File: src/rtl/ahb_slave_if_param.sv
// rtl/ahb_slave_if_param.sv - AHB-side slave interface of the AHB2APB bridge, N-slave decode, 2-stage pipeline
// Optional ERROR response for out-of-window transfers: define AHB_ERR_RESP_EN.
module ahb_slave_if_param #(
  parameter int                 ADDR_W        = 32,
  parameter int                 DATA_W        = 32,
  parameter int                 NUM_SLV       = 3,
  parameter logic [ADDR_W-1:0]  BASE_ADDR     = 32'h8000_0000,
  parameter int                 SLV_SIZE_LOG2 = 26
) (
  input  logic                Hclk,
  input  logic                Hresetn,
  input  logic                Hwrite,
  input  logic                Hreadyin,
  input  logic [1:0]          Htrans,
  input  logic [ADDR_W-1:0]   Haddr,
  input  logic [DATA_W-1:0]   Hwdata,
  input  logic [DATA_W-1:0]   Prdata,
  output logic                valid,
  output logic [ADDR_W-1:0]   Haddr1,
  output logic [ADDR_W-1:0]   Haddr2,
  output logic [DATA_W-1:0]   Hwdata1,
  output logic [DATA_W-1:0]   Hwdata2,
  output logic                Hwritereg,
  output logic                Hwritereg1,
  output logic [NUM_SLV-1:0]  tempselx,
  output logic [DATA_W-1:0]   Hrdata,
  output logic [1:0]          Hresp,
  output logic                Hreadyout,
  output logic [7:0]          err_cnt
);

  // Window bounds carry one extra bit so the exclusive top never wraps to zero.
  localparam logic [ADDR_W:0] WIN_LO = {1'b0, BASE_ADDR};
  localparam logic [ADDR_W:0] WIN_HI = WIN_LO + ((ADDR_W+1)'(NUM_SLV) << SLV_SIZE_LOG2);

  logic [ADDR_W-1:0] r_haddr1, r_haddr2;
  logic [DATA_W-1:0] r_hwdata1, r_hwdata2;
  logic              r_hwrite1, r_hwrite2;
  logic              w_in_win;
  logic [ADDR_W-1:0] w_offset;
  logic [ADDR_W-1:0] w_slot;
  logic              w_xfer;

  assign w_in_win = ({1'b0, Haddr} >= WIN_LO) && ({1'b0, Haddr} < WIN_HI);
  assign w_offset = Haddr - BASE_ADDR;
  assign w_slot   = w_offset >> SLV_SIZE_LOG2;
  assign w_xfer   = Hreadyin && Htrans[1];

  for (genvar i = 0; i < NUM_SLV; i++) begin : g_sel
    assign tempselx[i] = w_in_win && (w_slot == ADDR_W'(i));
  end

  always_ff @(posedge Hclk or negedge Hresetn) begin
    if (!Hresetn) begin
      r_haddr1  <= '0;
      r_haddr2  <= '0;
      r_hwdata1 <= '0;
      r_hwdata2 <= '0;
      r_hwrite1 <= 1'b0;
      r_hwrite2 <= 1'b0;
    end else begin
      r_haddr1  <= Haddr;
      r_haddr2  <= r_haddr1;
      r_hwdata1 <= Hwdata;
      r_hwdata2 <= r_hwdata1;
      r_hwrite1 <= Hwrite;
      r_hwrite2 <= r_hwrite1;
    end
  end

  assign Haddr1     = r_haddr1;
  assign Haddr2     = r_haddr2;
  assign Hwdata1    = r_hwdata1;
  assign Hwdata2    = r_hwdata2;
  assign Hwritereg  = r_hwrite1;
  assign Hwritereg1 = r_hwrite2;
  assign Hrdata     = Prdata;

`ifdef AHB_ERR_RESP_EN
  typedef enum logic [1:0] {ST_IDLE, ST_ERR1, ST_ERR2} state_t;

  state_t     r_state;
  logic [1:0] r_hresp;
  logic       r_hreadyout;
  logic [7:0] r_err_cnt;
  logic       w_err_trig;

  assign w_err_trig = w_xfer && !w_in_win;

  // Two-cycle ERROR: first with HREADY low, then with HREADY high.
  always_ff @(posedge Hclk or negedge Hresetn) begin
    if (!Hresetn) begin
      r_state     <= ST_IDLE;
      r_hresp     <= 2'b00;
      r_hreadyout <= 1'b1;
      r_err_cnt   <= 8'd0;
    end else begin
      case (r_state)
        ST_ERR1: begin
          r_state     <= ST_ERR2;
          r_hresp     <= 2'b01;
          r_hreadyout <= 1'b1;
        end
        default: begin
          if (w_err_trig) begin
            r_state     <= ST_ERR1;
            r_hresp     <= 2'b01;
            r_hreadyout <= 1'b0;
            if (r_err_cnt != 8'hFF) r_err_cnt <= r_err_cnt + 8'd1;
          end else begin
            r_state     <= ST_IDLE;
            r_hresp     <= 2'b00;
            r_hreadyout <= 1'b1;
          end
        end
      endcase
    end
  end

  assign valid     = w_xfer && w_in_win && (r_state != ST_ERR1);
  assign Hresp     = r_hresp;
  assign Hreadyout = r_hreadyout;
  assign err_cnt   = r_err_cnt;
  logic w_unused;
  assign w_unused  = Htrans[0];
`else
  assign valid     = w_xfer && w_in_win;
  assign Hresp     = 2'b00;
  assign Hreadyout = 1'b1;
  assign err_cnt   = 8'd0;
  logic w_unused;
  assign w_unused  = Htrans[0];
`endif

endmodule

File: config.mk
export PLATFORM = ihp-sg13g2
export DESIGN_NAME = ahb_slave_if_param
export DESIGN_NICKNAME = d
export VERILOG_FILES = /design/src/rtl/ahb_slave_if_param.sv
export SDC_FILE = /design/constraint.sdc
export NUM_CORES = 1
export LEC_CHECK = 0
export BUFFER_PORTS_ARGS = -buffer_cell sg13g2_buf_4
export CORE_UTILIZATION = 42
export CTS_CLUSTER_SIZE = 8
export DETAILED_ROUTE_END_ITERATION = 12
export PLACE_DENSITY = 0.81
export SKIP_CTS_REPAIR_TIMING = 1
export SLEW_MARGIN = 20
export SYNTH_ARGS = -nofsm -noshare
export SYNTH_HDL_FRONTEND = slang
export SYNTH_SLANG_ARGS = --single-unit
File: constraint.sdc
create_clock -name Hclk -period 0.8 [get_ports Hclk]
set_input_delay 0.12 -clock Hclk [delete_from_list [all_inputs] [get_ports Hclk]]
set_output_delay 0.12 -clock Hclk [all_outputs]
set_load 0.05 [all_outputs]
File: ihp-sg13g2_excerpts/config.mk
# Excerpt of ihp-sg13g2/config.mk
# The design's config.mk overrides what is set with ?=.
export DONT_USE_CELLS += \
sg13g2_lgcp_1 \
sg13g2_sighold \
sg13g2_slgcp_1 \
sg13g2_dfrbp_2
export CORE_MARGIN ?= 17.5
export PLACE_DENSITY ?= 0.65
export MIN_ROUTING_LAYER    ?= Metal2
export MAX_ROUTING_LAYER    ?= Metal5
File: ihp-sg13g2_excerpts/tech.lef
# Excerpt of ihp-sg13g2/lef/sg13g2_tech.lef
LAYER Metal1
  TYPE ROUTING ;
  DIRECTION HORIZONTAL ;
  PITCH 0.42 ;
  WIDTH 0.16 ;
END Metal1
LAYER Metal2
  TYPE ROUTING ;
  DIRECTION VERTICAL ;
  PITCH 0.48 ;
  WIDTH 0.20 ;
END Metal2
LAYER Metal3
  TYPE ROUTING ;
  DIRECTION HORIZONTAL ;
  PITCH 0.42 ;
  WIDTH 0.20 ;
END Metal3
LAYER Metal4
  TYPE ROUTING ;
  DIRECTION VERTICAL ;
  PITCH 0.48 ;
  WIDTH 0.20 ;
END Metal4
LAYER Metal5
  TYPE ROUTING ;
  DIRECTION HORIZONTAL ;
  PITCH 0.42 ;
  WIDTH 0.20 ;
END Metal5
# Excerpt of ihp-sg13g2/lef/sg13g2_stdcell.lef
SITE CoreSite
  CLASS CORE ;
  SIZE 0.48 BY 3.78 ;
END CoreSite
File: ihp-sg13g2_excerpts/setRC.tcl
# Excerpt of ihp-sg13g2/setRC.tcl
# Resistance in kohm and capacitance in pF, per um of wire. Final timing uses extracted values instead.
set_layer_rc -layer Metal2 -resistance 2.53519E-03 -capacitance 1.69121E-04
set_layer_rc -layer Metal3 -resistance 1.54329E-03 -capacitance 1.82832E-04
set_layer_rc -layer Metal4 -resistance 6.31424E-04 -capacitance 1.66454E-04
set_layer_rc -layer Metal5 -resistance 6.84051E-04 -capacitance 8.57431E-05
set_wire_rc -signal -resistance 2.07259E-03 -capacitance 1.73072E-04
set_wire_rc -clock -resistance 2.48603E-03 -capacitance 1.44812E-04
File: ihp-sg13g2_excerpts/cells.lib
/* Excerpt of the cell library that the flow read, with its values unchanged. Cells: for some kinds
   of gate, the type with the most instances after synthesis (run 1). Some cells of the worst setup
   path after synthesis (run 1) are included. Some of that path's arcs have their delay table, with
   only the index points near the path's slews and loads. The other tables are samples, cut to their
   first index points. Other cells, attributes and tables are omitted. */
/* ihp-sg13g2/lib/sg13g2_stdcell_typ_1p20V_25C.lib */
library (sg13g2_stdcell_typ_1p20V_25C) {
  delay_model : table_lookup;
  capacitive_load_unit (1,pf);
  leakage_power_unit : "1pW";
  time_unit : "1ns";
  voltage_unit : "1V";
  nom_temperature : 25;
  nom_voltage : 1.2;
  operating_conditions (sg13g2_stdcell_typ_1p20V_25C) {
    process : 1;
    temperature : 25;
    voltage : 1.2;
  }
  lu_table_template (TIMING_DELAY_7x7ds1) {
    variable_1 : input_net_transition;
    variable_2 : total_output_net_capacitance;
  }
  power_lut_template (passive_POWER_7x1ds1) {
    variable_1 : input_transition_time;
  }
  cell (sg13g2_buf_1) {
    area : 7.2576;
    cell_leakage_power : 110.317;
    pin (X) {
      direction : "output";
      function : "A";
    }
    pin (A) {
      direction : "input";
      capacitance : 0.00226339;
    }
  }
  cell (sg13g2_dfrbpq_1) {
    area : 48.9888;
    cell_leakage_power : 510.516;
    pin (Q) {
      direction : "output";
      function : "IQ";
    }
    pin (CLK) {
      direction : "input";
      capacitance : 0.00276968;
      internal_power () {
        rise_power (passive_POWER_7x1ds1) {
          index_1 ("0.0186, 0.0966");
          values ( \
            "0.0110468, 0.0106605" \
          );
        }
      }
    }
    pin (D) {
      direction : "input";
      capacitance : 0.00141962;
    }
    pin (RESET_B) {
      direction : "input";
      capacitance : 0.00508666;
    }
    ff (IQ,IQN) {
      clear : "RESET_B'";
      clocked_on : "CLK";
      next_state : "D";
    }
  }
  cell (sg13g2_nand2b_2) {
    area : 14.5152;
    pin (Y) {
      direction : "output";
      function : "!(!A_N*B)";
      timing () {
        related_pin : "A_N";
        timing_sense : positive_unate;
        timing_type : combinational;
        cell_fall (TIMING_DELAY_7x7ds1) {
          index_1 ("0.0186, 0.0966");
          index_2 ("0.001, 0.0468");
          values ( \
            "0.0842136, 0.188233", \
            "0.122387, 0.226631" \
          );
        }
      }
    }
    pin (A_N) {
      direction : "input";
      capacitance : 0.00219968;
    }
    pin (B) {
      direction : "input";
      capacitance : 0.00561566;
    }
  }
  cell (sg13g2_nor4_1) {
    area : 10.8864;
    cell_leakage_power : 99.7618;
    pin (Y) {
      direction : "output";
      function : "!(A+B+C+D)";
      timing () {
        related_pin : "C";
        timing_sense : negative_unate;
        timing_type : combinational;
        cell_rise (TIMING_DELAY_7x7ds1) {
          index_1 ("0.0186, 0.0966");
          index_2 ("0.039, 0.0648");
          values ( \
            "0.54786, 0.850522", \
            "0.574334, 0.877756" \
          );
        }
      }
    }
    pin (A) {
      direction : "input";
      capacitance : 0.00298675;
    }
    pin (B) {
      direction : "input";
      capacitance : 0.003003;
    }
    pin (C) {
      direction : "input";
      capacitance : 0.00297233;
    }
    pin (D) {
      direction : "input";
      capacitance : 0.00283259;
    }
  }
}
=== Cells and area after synthesis (run 1), for the excerpt's cell types ===
{| class="wikitable"
|+ Instances and area
! cell type !! count !! total area (sq um)
|-
| dfrbpq_1 || 130 || 6368.5
|-
| buf_1 || 43 || 312.1
|-
| nor4_1 || 3 || 32.7
|-
| nand2b_2 || 1 || 14.5
|-
| types not in the excerpt (7) || 8 || 72.6
|-
| all cells || 185 || 6800.4
|}

=== Worst setup path after synthesis (run 1), arc by arc ===
Ideal clock, no wire load.

* Path kind: input port to output port
* Arrival at the input port: 0.1200 ns

{| class="wikitable"
|+ Arc by arc
! cell type !! arc !! edges !! input slew (ns) !! fanout !! load (pF) !! arc delay (ns) !! arrival at the output (ns)
|-
| nand2b_2 || A_N -> Y || fall -> fall || 0.0000 || 4 || 0.0147 || 0.1062 || 0.2262
|-
| nor4_1 || C -> Y || fall -> rise || 0.0582 || 1 || 0.0500 || 0.6905 || 0.9167
|}

* Arrival time: 0.9167 ns
* Required time: 0.6800 ns
* Slack: -0.2367 ns

==> run summary, run 1 <==
Outcome - finished, violations left
Failing checks - fanout limit, setup timing
Final cell count without fillers - 510
Worst hold path class - in -> reg
Post-route ant nets - 0
Leakage - 0.3709 uW
Max Freq - 1148 MHz
Die height - 162.2 um
IO Pins - 279
CTS Buf Count - 49
Drt total wl - 20,920 um
Row cnt - 33
FF-to-FF path depth - 1
Commonest non-fill, non-tap cell in the layout - buf_8
Final Setup Violations - 130
Worst slew pin tran - 191.8 ps
Clock tree buffer depth - 3
Metal2 WL - 12,650 um
Final WS setup - -70.76 ps
TritonCTS Sinks - 130
Die area - 26,320 um2
Slew headroom - 92.35%
Largest net degree at the start of global routing - 17
Grt total ovfl - 0
Worst IR drop on VDD - 20.87 mV
DR DRC count - 0
Iter 0 DRT Violations - 143
Max-Cap Viols - 0
H-tree levels - 5
CTS tree - done
Count of final hold-check violations - 0
Worst path max stage delay - 220 ps
Worst setup EP type - output pin
Final worst-path cycle share - 108.8%
Yosys warning total - 1
Vias per cell - 5.304
Unrepaired setup endpoints after global routing - yes
Antenna violations before repair - 0
Synth top area share - 93.65%
Cell Count Post-Placement - 382
Crit-path cells - buf_8
Area Overhead vs Synth - 94.34%
Register bit total from synthesis - 130
Pre-CTS setup slack - -9.628 ps
Ranking of synthesized cells by area - dfrbpq_1, buf_1, nor4_1
Startpoint Class - flop
First-pass GRT wire length - 22,190 um
Slowest CP cell - dfrbpq_1
Hold path depth - 2
Worst path arrival time - 750 ps
Routed via count - 2,705
Share of cells above drive strength 1 - 73.14%
Clock Pin Slew Worst Setup and Hold Paths - 40 ps
CP Class - reg -> out
Worst path depth - 1
Power per cell area - 1217 nW/um2
Fillers - 389
Total core area - 15,810 um2
Dpl hpwl - 12,080 um
Die width - 162.2 um
Vias in the first global route - 2,400
Area leader, netlist - dfrbpq_1
Worst Skew - 11.18 ps
DR WL Metal4 - 362 um
Final critical-path required period - 870.8 ps
CP required - 680 ps
Routed WL per cell - 41.02 um
Clk root buf - buf_4
Multi-input logic area - 116.1 um2
Total track usage - 8.059%
Register area - 6554 um2
TAP cells - 0
Layout Nets - 612
Max-fanout violation count - 1
Initial core utilization - 43.02%
Fin Setup TNS - -4093 ps
Slew Viols, Final - 0
Netlist Area Pre-Place - 6800 um2
Count of cell types in the netlist - 11
Most frequent cells in the layout - buf_8, buf_4, dfrbpq_2
Antenna diodes - 0
Max FO, Critical Path - 1
Port bufs - 202
Drt first pass iters - 4
Metal3 wire len - 7901 um
Top delay family on crit path - flip-flops
Hold_ws - 158.4 ps
Sequential share of the synthesized area - 93.65%
RD Place Congestion - 0.5644
Synthesized area per cell - 36.76 um2
Syn Inst Count - 185
Skew-Pair Late Insertion Delay - 430 ps
WP buf/inv - 1
[where the power goes]
group          total, uW  internal, uW  switching [uW]
logic               1910           991             919
registers           9160          9000             163
clock network       5010          2980            2040
[path summary, 6_finish.rpt]
kind / from / end / slack [ps]
setup / recovery: Hwdata2[27] / Hwdata2[27] / -70
hold / removal: Haddr[30] / Haddr1[30] / 160
setup reg to reg: Hwdata1[23] / Hwdata2[23] / 380
hold reg to reg: Hwdata1[7] / Hwdata2[7] / 210
max in group asynchronous: Hresetn / Hwdata2[9] / 160
min in group asynchronous: Hresetn / Hwdata2[22] / 320
[final cells by class]
class / instances / area share, %
Clock buffer: 49 / 6.480
Timing Repair Buffer: 308 / 42.28
Tie cell: 11 / 0.6041
Multi-Input combinational cell: 8 / 0.8786
Inverter: 2 / 0.08237
Sequential cell: 130 / 49.59
Clock inverter: 2 / 0.08237
[sequential cells by signal, indices dropped and copies added (netlist names)]
| register | cells |
|---|---|
| Haddr1 | 32 |
| Hwdata2 | 32 |
| Hwritereg1 | 1 |
| Hwritereg | 1 |
| Haddr2 | 32 |
| Hwdata1 | 32 |
[routing by layer]
metal	up-vias	GRT usage [%]	part of all wire (%)
Metal5	-	0	0.019
Metal1	1296	-	-
Metal4	2	0.1725	1.7
Metal3	52	11.67	38
Metal2	1355	21.57	60
[cell usage after synthesis (all sizes together)]
cell and n:
nand2 1, or2 1, nand2b 1, nor4 4, dfrbpq 130, and2 1
buf 43, inv 2, tielo 1, tiehi 1
[metrics by stage]
stage          area [um2]  total power, uW  utilization [%]
2_1_floorplan        6866             9799                -
3_3_place_gp         9796            10360            61.97
3_5_place_dp         9796            10390            61.97
4_1_cts             10660            15180            67.46
5_1_grt             13220            16520            83.61
6_report            13220            16090            83.61
[cell families after synthesis]
| logic type | share of synthesized area [%] |
|---|---|
| flops | 93.65 |
| other cells | 0.2134 |
| simple gates | 1.387 |
| buf+inv | 4.749 |
Note: power is estimated with default switching activity, not from simulation.
==> run 2: changes to the inputs <==
- CELL_PAD_IN_SITES_DETAIL_PLACEMENT: default -> 2
- CELL_PAD_IN_SITES_GLOBAL_PLACEMENT: default -> 2
- CORE_UTILIZATION: 42 -> 28
- PLACE_DENSITY: 0.81 -> default
- PLACE_DENSITY_LB_ADDON: default -> 0.1
- REMOVE_ABC_BUFFERS: default -> 1
==> run 2 against run 1 <==
Effect of this change: the run ends with fanout limit unresolved; sequential cell count unchanged; total power grew 20%; critical path depth unchanged; die area increased by 38%; maximum frequency up 11%; sequential power is essentially flat; critical path type unchanged; critical endpoint is now Haddr2[5].
==> run summary, run 2 (same netlist as run 1, synthesis figures left out) <==
Max-fanout violation count - 1 (unchanged)
H-tree levels - 5 (unchanged)
Most frequent cells in the layout - buf_8, dfrbpq_2, buf_4
Commonest non-fill, non-tap cell in the layout - buf_8
Top delay family on crit path - flip-flops
Comb pwr share - 9.7% (-2.2 points)
P_sw - 3442 uW (+10%)
Pre-CTS setup slack - -12.97 ps (-3.344 ps)
Area Overhead vs Synth - 103.3%
Unrepaired setup endpoints after global routing - yes
Routed WL per cell - 41.24 um (+0.54%)
Placed cell areas - 9758 um2 (-0.39%)
Post-route design area - 13,830 um2 (+4.6%)
Worst path max stage delay - 200 ps (-20 ps)
Dpl hpwl - 13,780 um (+14%)
Antenna violations before repair - 0 (unchanged)
Worst IR drop on VDD - 19.27 mV (-7.7%)
Metal2 WL - 11,470 um (-9.4%)
Layout Nets - 604 (-1.3%)
Final WS setup - 11.99 ps (+82.76 ps)
Reg power frac - 47.3% (-9.7 points)
Share of cells above drive strength 1 - 74.90% (+1.8 points)
Final Setup Violations - 0 (-100%)
Failing checks - fanout limit
Worst Skew - 4.717 ps (-6.464 ps)
Max-Cap Viols - 0 (unchanged)
DR DRC count - 0 (unchanged)
Max Freq - 1269 MHz (+11%)
Worst slew pin tran - 208.9 ps (+17.09 ps)
Die width - 190.8 um (+18%)
Critical R2R Launch - Haddr1[12]
Slew headroom - 91.67% (-0.68 points)
Iter 0 DRT Violations - 59 (-59%)
Startpoint Class - flop
Port bufs - 202 (unchanged)
Skew-Pair Late Insertion Delay - 370 ps (-60 ps)
Max FO, Critical Path - 1 (unchanged)
Worst path arrival time - 670 ps (-80 ps)
Top Metal Used - Metal5
Routed via count - 2,480 (-8.3%)
Clock Power Share - 43.0% (+12 points)
Initial core utilization - 28.92% (-14 points)
Flop-to-flop setup slack - 410 ps (+30 ps)
TAP cells - 0 (unchanged)
DR WL Metal4 - 2 um (-99%)
Row cnt - 40 (+21%)
Vias in the first global route - 2,509 (+4.5%)
Power per cell area - 1402 nW/um2 (+15%)
Final critical-path required period - 788.0 ps (-82.76 ps)
Slowest CP cell - dfrbpq_1
Total track usage - 6.362% (-1.7 points)
Hold_ws - 62.28 ps (-96.17 ps)
TritonCTS Sinks - 130 (unchanged)
CP required - 680 ps (about the same)
WP buf/inv - 1 (unchanged)
Metal3 wire len - 9225 um (+17%)
Sw Ratio - 17.76% (-1.6 points)
Vias per cell - 4.940 (-6.9%)
Fin Setup TNS - 0 ps (+4093 ps)
Total core area - 23,510 um2 (+49%)
Outcome - finished, violations left
First-pass GRT wire length - 23,850 um (+7.5%)
Clk root buf - buf_8
Drt total wl - 20,700 um (-1.0%)
CTS Buf Count - 49 (unchanged)
Count of final hold-check violations - 0 (unchanged)
Final worst-path cycle share - 98.50% (-10 points)
FF-to-FF path depth - 1 (unchanged)
CTS tree - done
Slew Viols, Final - 0 (unchanged)
Clock tree buffer depth - 3 (unchanged)
Antenna diodes - 0 (unchanged)
Cell Count Post-Placement - 376 (-1.6%)
Crit-path cells - buf_8
Leakage - 0.8057 uW (+120%)
Worst setup EP type - output pin
Drt first pass iters - 2 (-2)
RD Place Congestion - 0.5650 (+0.11%)
Final cell count without fillers - 502 (-1.6%)
Die height - 190.8 um (+18%)
Die area - 36,420 um2 (+38%)
R2R Path End - Haddr2[12]
Largest net degree at the start of global routing - 17 (unchanged)
Clock Pin Slew Worst Setup and Hold Paths - 30 ps (about the same)
Internal power - 15,940 uW (+23%)
CP Class - reg -> out
Worst hold path class - in -> async
IO Pins - 279 (unchanged)
Post-route ant nets - 0 (unchanged)
Grt total ovfl - 0 (unchanged)
-- run 2: cell types whose count changed in the layout (fill, tap and decap cells not counted), sizes merged --
cell	change
dlygate4sd3	-1
buf	-7
-- run 2: worst max path at each step --
| stage | from | end | slack (ps) | cells after the start |
|---|---|---|---|---|
| finish | Haddr2[5] | Haddr2[5] | 10 | 1 |
| floorplan | Haddr[28] | tempselx[0] | -240 | 2 |
| global placement | Haddr[29] | tempselx[0] | 20 | 4 |
| detailed placement | Haddr[29] | tempselx[0] | -10 | 4 |
| global route | Haddr2[5] | Haddr2[5] | -40 | 1 |
| CTS | Hwdata1[25] | Hwdata1[25] | -40 | 1 |
-- run 2: stage by stage --
step | utilization (%) | power (uW)
floorplan | - | 9620
global placement | 41.50 | 10380
detailed placement | 41.50 | 10390
CTS | 47.94 | 18690
global route | 58.80 | 19940
finish | 58.80 | 19380
-- run 2: power groups by stage --
| stage | sequential, uW | clock (uW) | combinational (uW) |
|---|---|---|---|
| 2_1_floorplan | 9560 | 0 | 61.7 |
| 3_3_place_gp | 9020 | 0 | 1360 |
| 3_5_place_dp | 9030 | 0 | 1360 |
| 4_1_cts | 8980 | 8340 | 1370 |
| 5_1_grt | 9190 | 8790 | 1960 |
| 6_report | 9180 | 8330 | 1880 |
-- run 2: per-layer routing --
layer	vias to the layer above	global-route usage, %
Metal5	-	0
Metal2	1185	14.13
Metal3	6	11.52
Metal1	1285	-
Metal4	4	0
-- run 2: layout make-up --
cell class / count / area (um2)
clock buffer: 49 / 1504
fill: 1129 / 9687
multi-input combinational: 8 / 127.0
timing repair buffer: 300 / 5536
clock inverter: 2 / 10.89
sequential: 130 / 6559
tie: 11 / 79.83
inverter: 2 / 10.89
==> run 3: changes to the inputs <==
- CELL_PAD_IN_SITES_DETAIL_PLACEMENT: 2 -> 1
- GPL_TIMING_DRIVEN: default -> 0
==> run 3 against run 2 <==
Effect of this change: largest power group unchanged; total power down 0.61%; die area unchanged; sequential cell count unchanged; critical endpoint is now Hwdata1[28]; global-route usage fell by 0.097 points; the flow still finishes with violations (fanout limit); sequential share of layout area rose by 0.56 points; largest cell class unchanged; count of clock-buffer cells in the layout is the same; cell count down 1.8%; critical path depth unchanged; wire length is 9.3% lower; clock power decreased by 0.6%.
==> run summary, run 3 (same netlist as run 1, synthesis figures left out) <==
Sw Ratio - 17.48% (-0.28 points)
TritonCTS Sinks - 130 (unchanged)
Worst setup EP type - output pin
FF-to-FF path depth - 1 (unchanged)
Die width - 190.8 um (unchanged)
Iter 0 DRT Violations - 83 (+41%)
TAP cells - 0 (unchanged)
CP required - 680 ps (about the same)
Total core area - 23,510 um2 (unchanged)
Top Metal Used - Metal4
Clock Pin Slew Worst Setup and Hold Paths - 20 ps (about the same)
Crit-path cells - buf_8
Grt total ovfl - 0 (unchanged)
Port bufs - 202 (unchanged)
Drt total wl - 18,770 um (-9.3%)
Power per cell area - 1413 nW/um2 (+0.79%)
Fin Setup TNS - 0 ps (unchanged)
Worst hold path class - in -> async
Largest net degree at the start of global routing - 17 (unchanged)
Drt first pass iters - 4 (+2)
Flop-to-flop setup slack - 400 ps (about the same)
RD Place Congestion - 0.5763 (+2.0%)
CP Class - reg -> out
Count of final hold-check violations - 0 (unchanged)
WP buf/inv - 1 (unchanged)
Failing checks - fanout limit
Max-fanout violation count - 1 (unchanged)
Die height - 190.8 um (unchanged)
CTS tree - done
Most frequent cells in the layout - buf_8, dfrbpq_2, buf_4
Unrepaired setup endpoints after global routing - yes
Worst IR drop on VDD - 21.30 mV (+11%)
Top delay family on crit path - flip-flops
First-pass GRT wire length - 23,390 um (-1.9%)
Die area - 36,420 um2 (unchanged)
Area Overhead vs Synth - 100.5%
Max FO, Critical Path - 2 (+1)
CTS Buf Count - 49 (unchanged)
Dpl hpwl - 13,320 um (-3.3%)
Final worst-path cycle share - 97.16% (-1.3 points)
Critical R2R Launch - Hwdata1[28]
Skew-Pair Late Insertion Delay - 370 ps (about the same)
Comb pwr share - 9.5% (-0.2 points)
Final core utilization - 57.99% (-0.82 points)
Share of cells above drive strength 1 - 71.81% (-3.1 points)
Row cnt - 40 (unchanged)
Vias in the first global route - 2,531 (+0.88%)
Worst path arrival time - 660 ps (about the same)
IO Pins - 279 (unchanged)
DR WL Metal4 - 7 um (+250%)
Hold_ws - 70.70 ps (+8.420 ps)
Metal3 wire len - 8728 um (-5.4%)
Worst Skew - 4.528 ps (-0.1894 ps)
Reg power frac - 47.5% (+0.2 points)
P_sw - 3367 uW (-2.2%)
Clock tree buffer depth - 3 (unchanged)
Max-Cap Viols - 0 (unchanged)
H-tree levels - 5 (unchanged)
Routed WL per cell - 38.08 um (-7.7%)
Slew Viols, Final - 0 (unchanged)
Startpoint Class - flop
Worst slew pin tran - 233.0 ps (+24.11 ps)
Leakage - 0.7879 uW (-2.2%)
Antenna diodes - 0 (unchanged)
Slowest CP cell - dfrbpq_2
Slew headroom - 90.71% (-0.96 points)
Clock Power Share - 43.0% (about the same)
Metal2 WL - 10,040 um (-12%)
Layout Nets - 595 (-1.5%)
Internal power - 15,900 uW (-0.27%)
Final Power - 19,260 uW (-0.61%)
Outcome - finished, violations left
R2R Path End - Hwdata2[28]
DR DRC count - 0 (unchanged)
Total track usage - 6.265% (-0.097 points)
Commonest non-fill, non-tap cell in the layout - buf_8
Vias per cell - 4.817 (-2.5%)
Worst path max stage delay - 200 ps (about the same)
Post-route ant nets - 0 (unchanged)
Max Freq - 1287 MHz (+1.4%)
Antenna violations before repair - 0 (unchanged)
Final Setup Violations - 0 (unchanged)
Routed via count - 2,375 (-4.2%)
Initial core utilization - 28.92% (unchanged)
Clk root buf - buf_8
Final critical-path required period - 777.3 ps (-10.72 ps)
run 3: cell count changes in the layout (fill, tap and decap cells not counted), sizes merged:
cell | before | now
buf | 284 | 275
run 3: power by group through the flow:
stage / Sequential, uW / Clock, uW / Combinational, uW
floorplan: 9560 / 0 / 61.7
global placement: 9030 / 0 / 1300
detailed placement: 9030 / 0 / 1330
CTS: 8980 / 8380 / 1330
global route: 9180 / 8750 / 1900
finish: 9160 / 8280 / 1830
run 3: cell type report:
| cell class | instances | area, um2 |
|---|---|---|
| Sequential cell | 130 | 6545 |
| Clock inverter | 2 | 10.89 |
| Inverter | 2 | 10.89 |
| Clock buffer | 49 | 1504 |
| Multi-Input combinational cell | 8 | 127.0 |
| Fill cell | 1183 | 9879 |
| Timing Repair Buffer | 291 | 5358 |
| Tie cell | 11 | 79.83 |
run 3: through the flow:
step                instances  worst slack (ps)  instance area, um2
global route              493            -29.97               13640
CTS                       426            -27.12               11160
detailed placement        375            -355.2                9645
finish                    493             22.72               13640
global placement          353            -422.9                9486
floorplan                 151            -236.7                6554
run 3: how the worst max path moves through the flow:
| stage | to | from | depth (start not counted) |
|---|---|---|---|
| CTS | Hwdata1[20] | Hwdata1[20] | 1 |
| detailed placement | Haddr1[31] | Hresetn | 5 |
| floorplan | tempselx[0] | Haddr[28] | 2 |
| global placement | Haddr2[15] | Hresetn | 1 |
| global route | Hwdata2[31] | Hwdata2[31] | 1 |
| finish | Hwdata1[28] | Hwdata1[28] | 1 |
run 3: per-layer routing:
layer   vias up  global-route usage, %
Metal3        2                  11.28
Metal2     1104                  13.99
Metal5        -                      0
Metal4        0                      0
Metal1     1269                      -
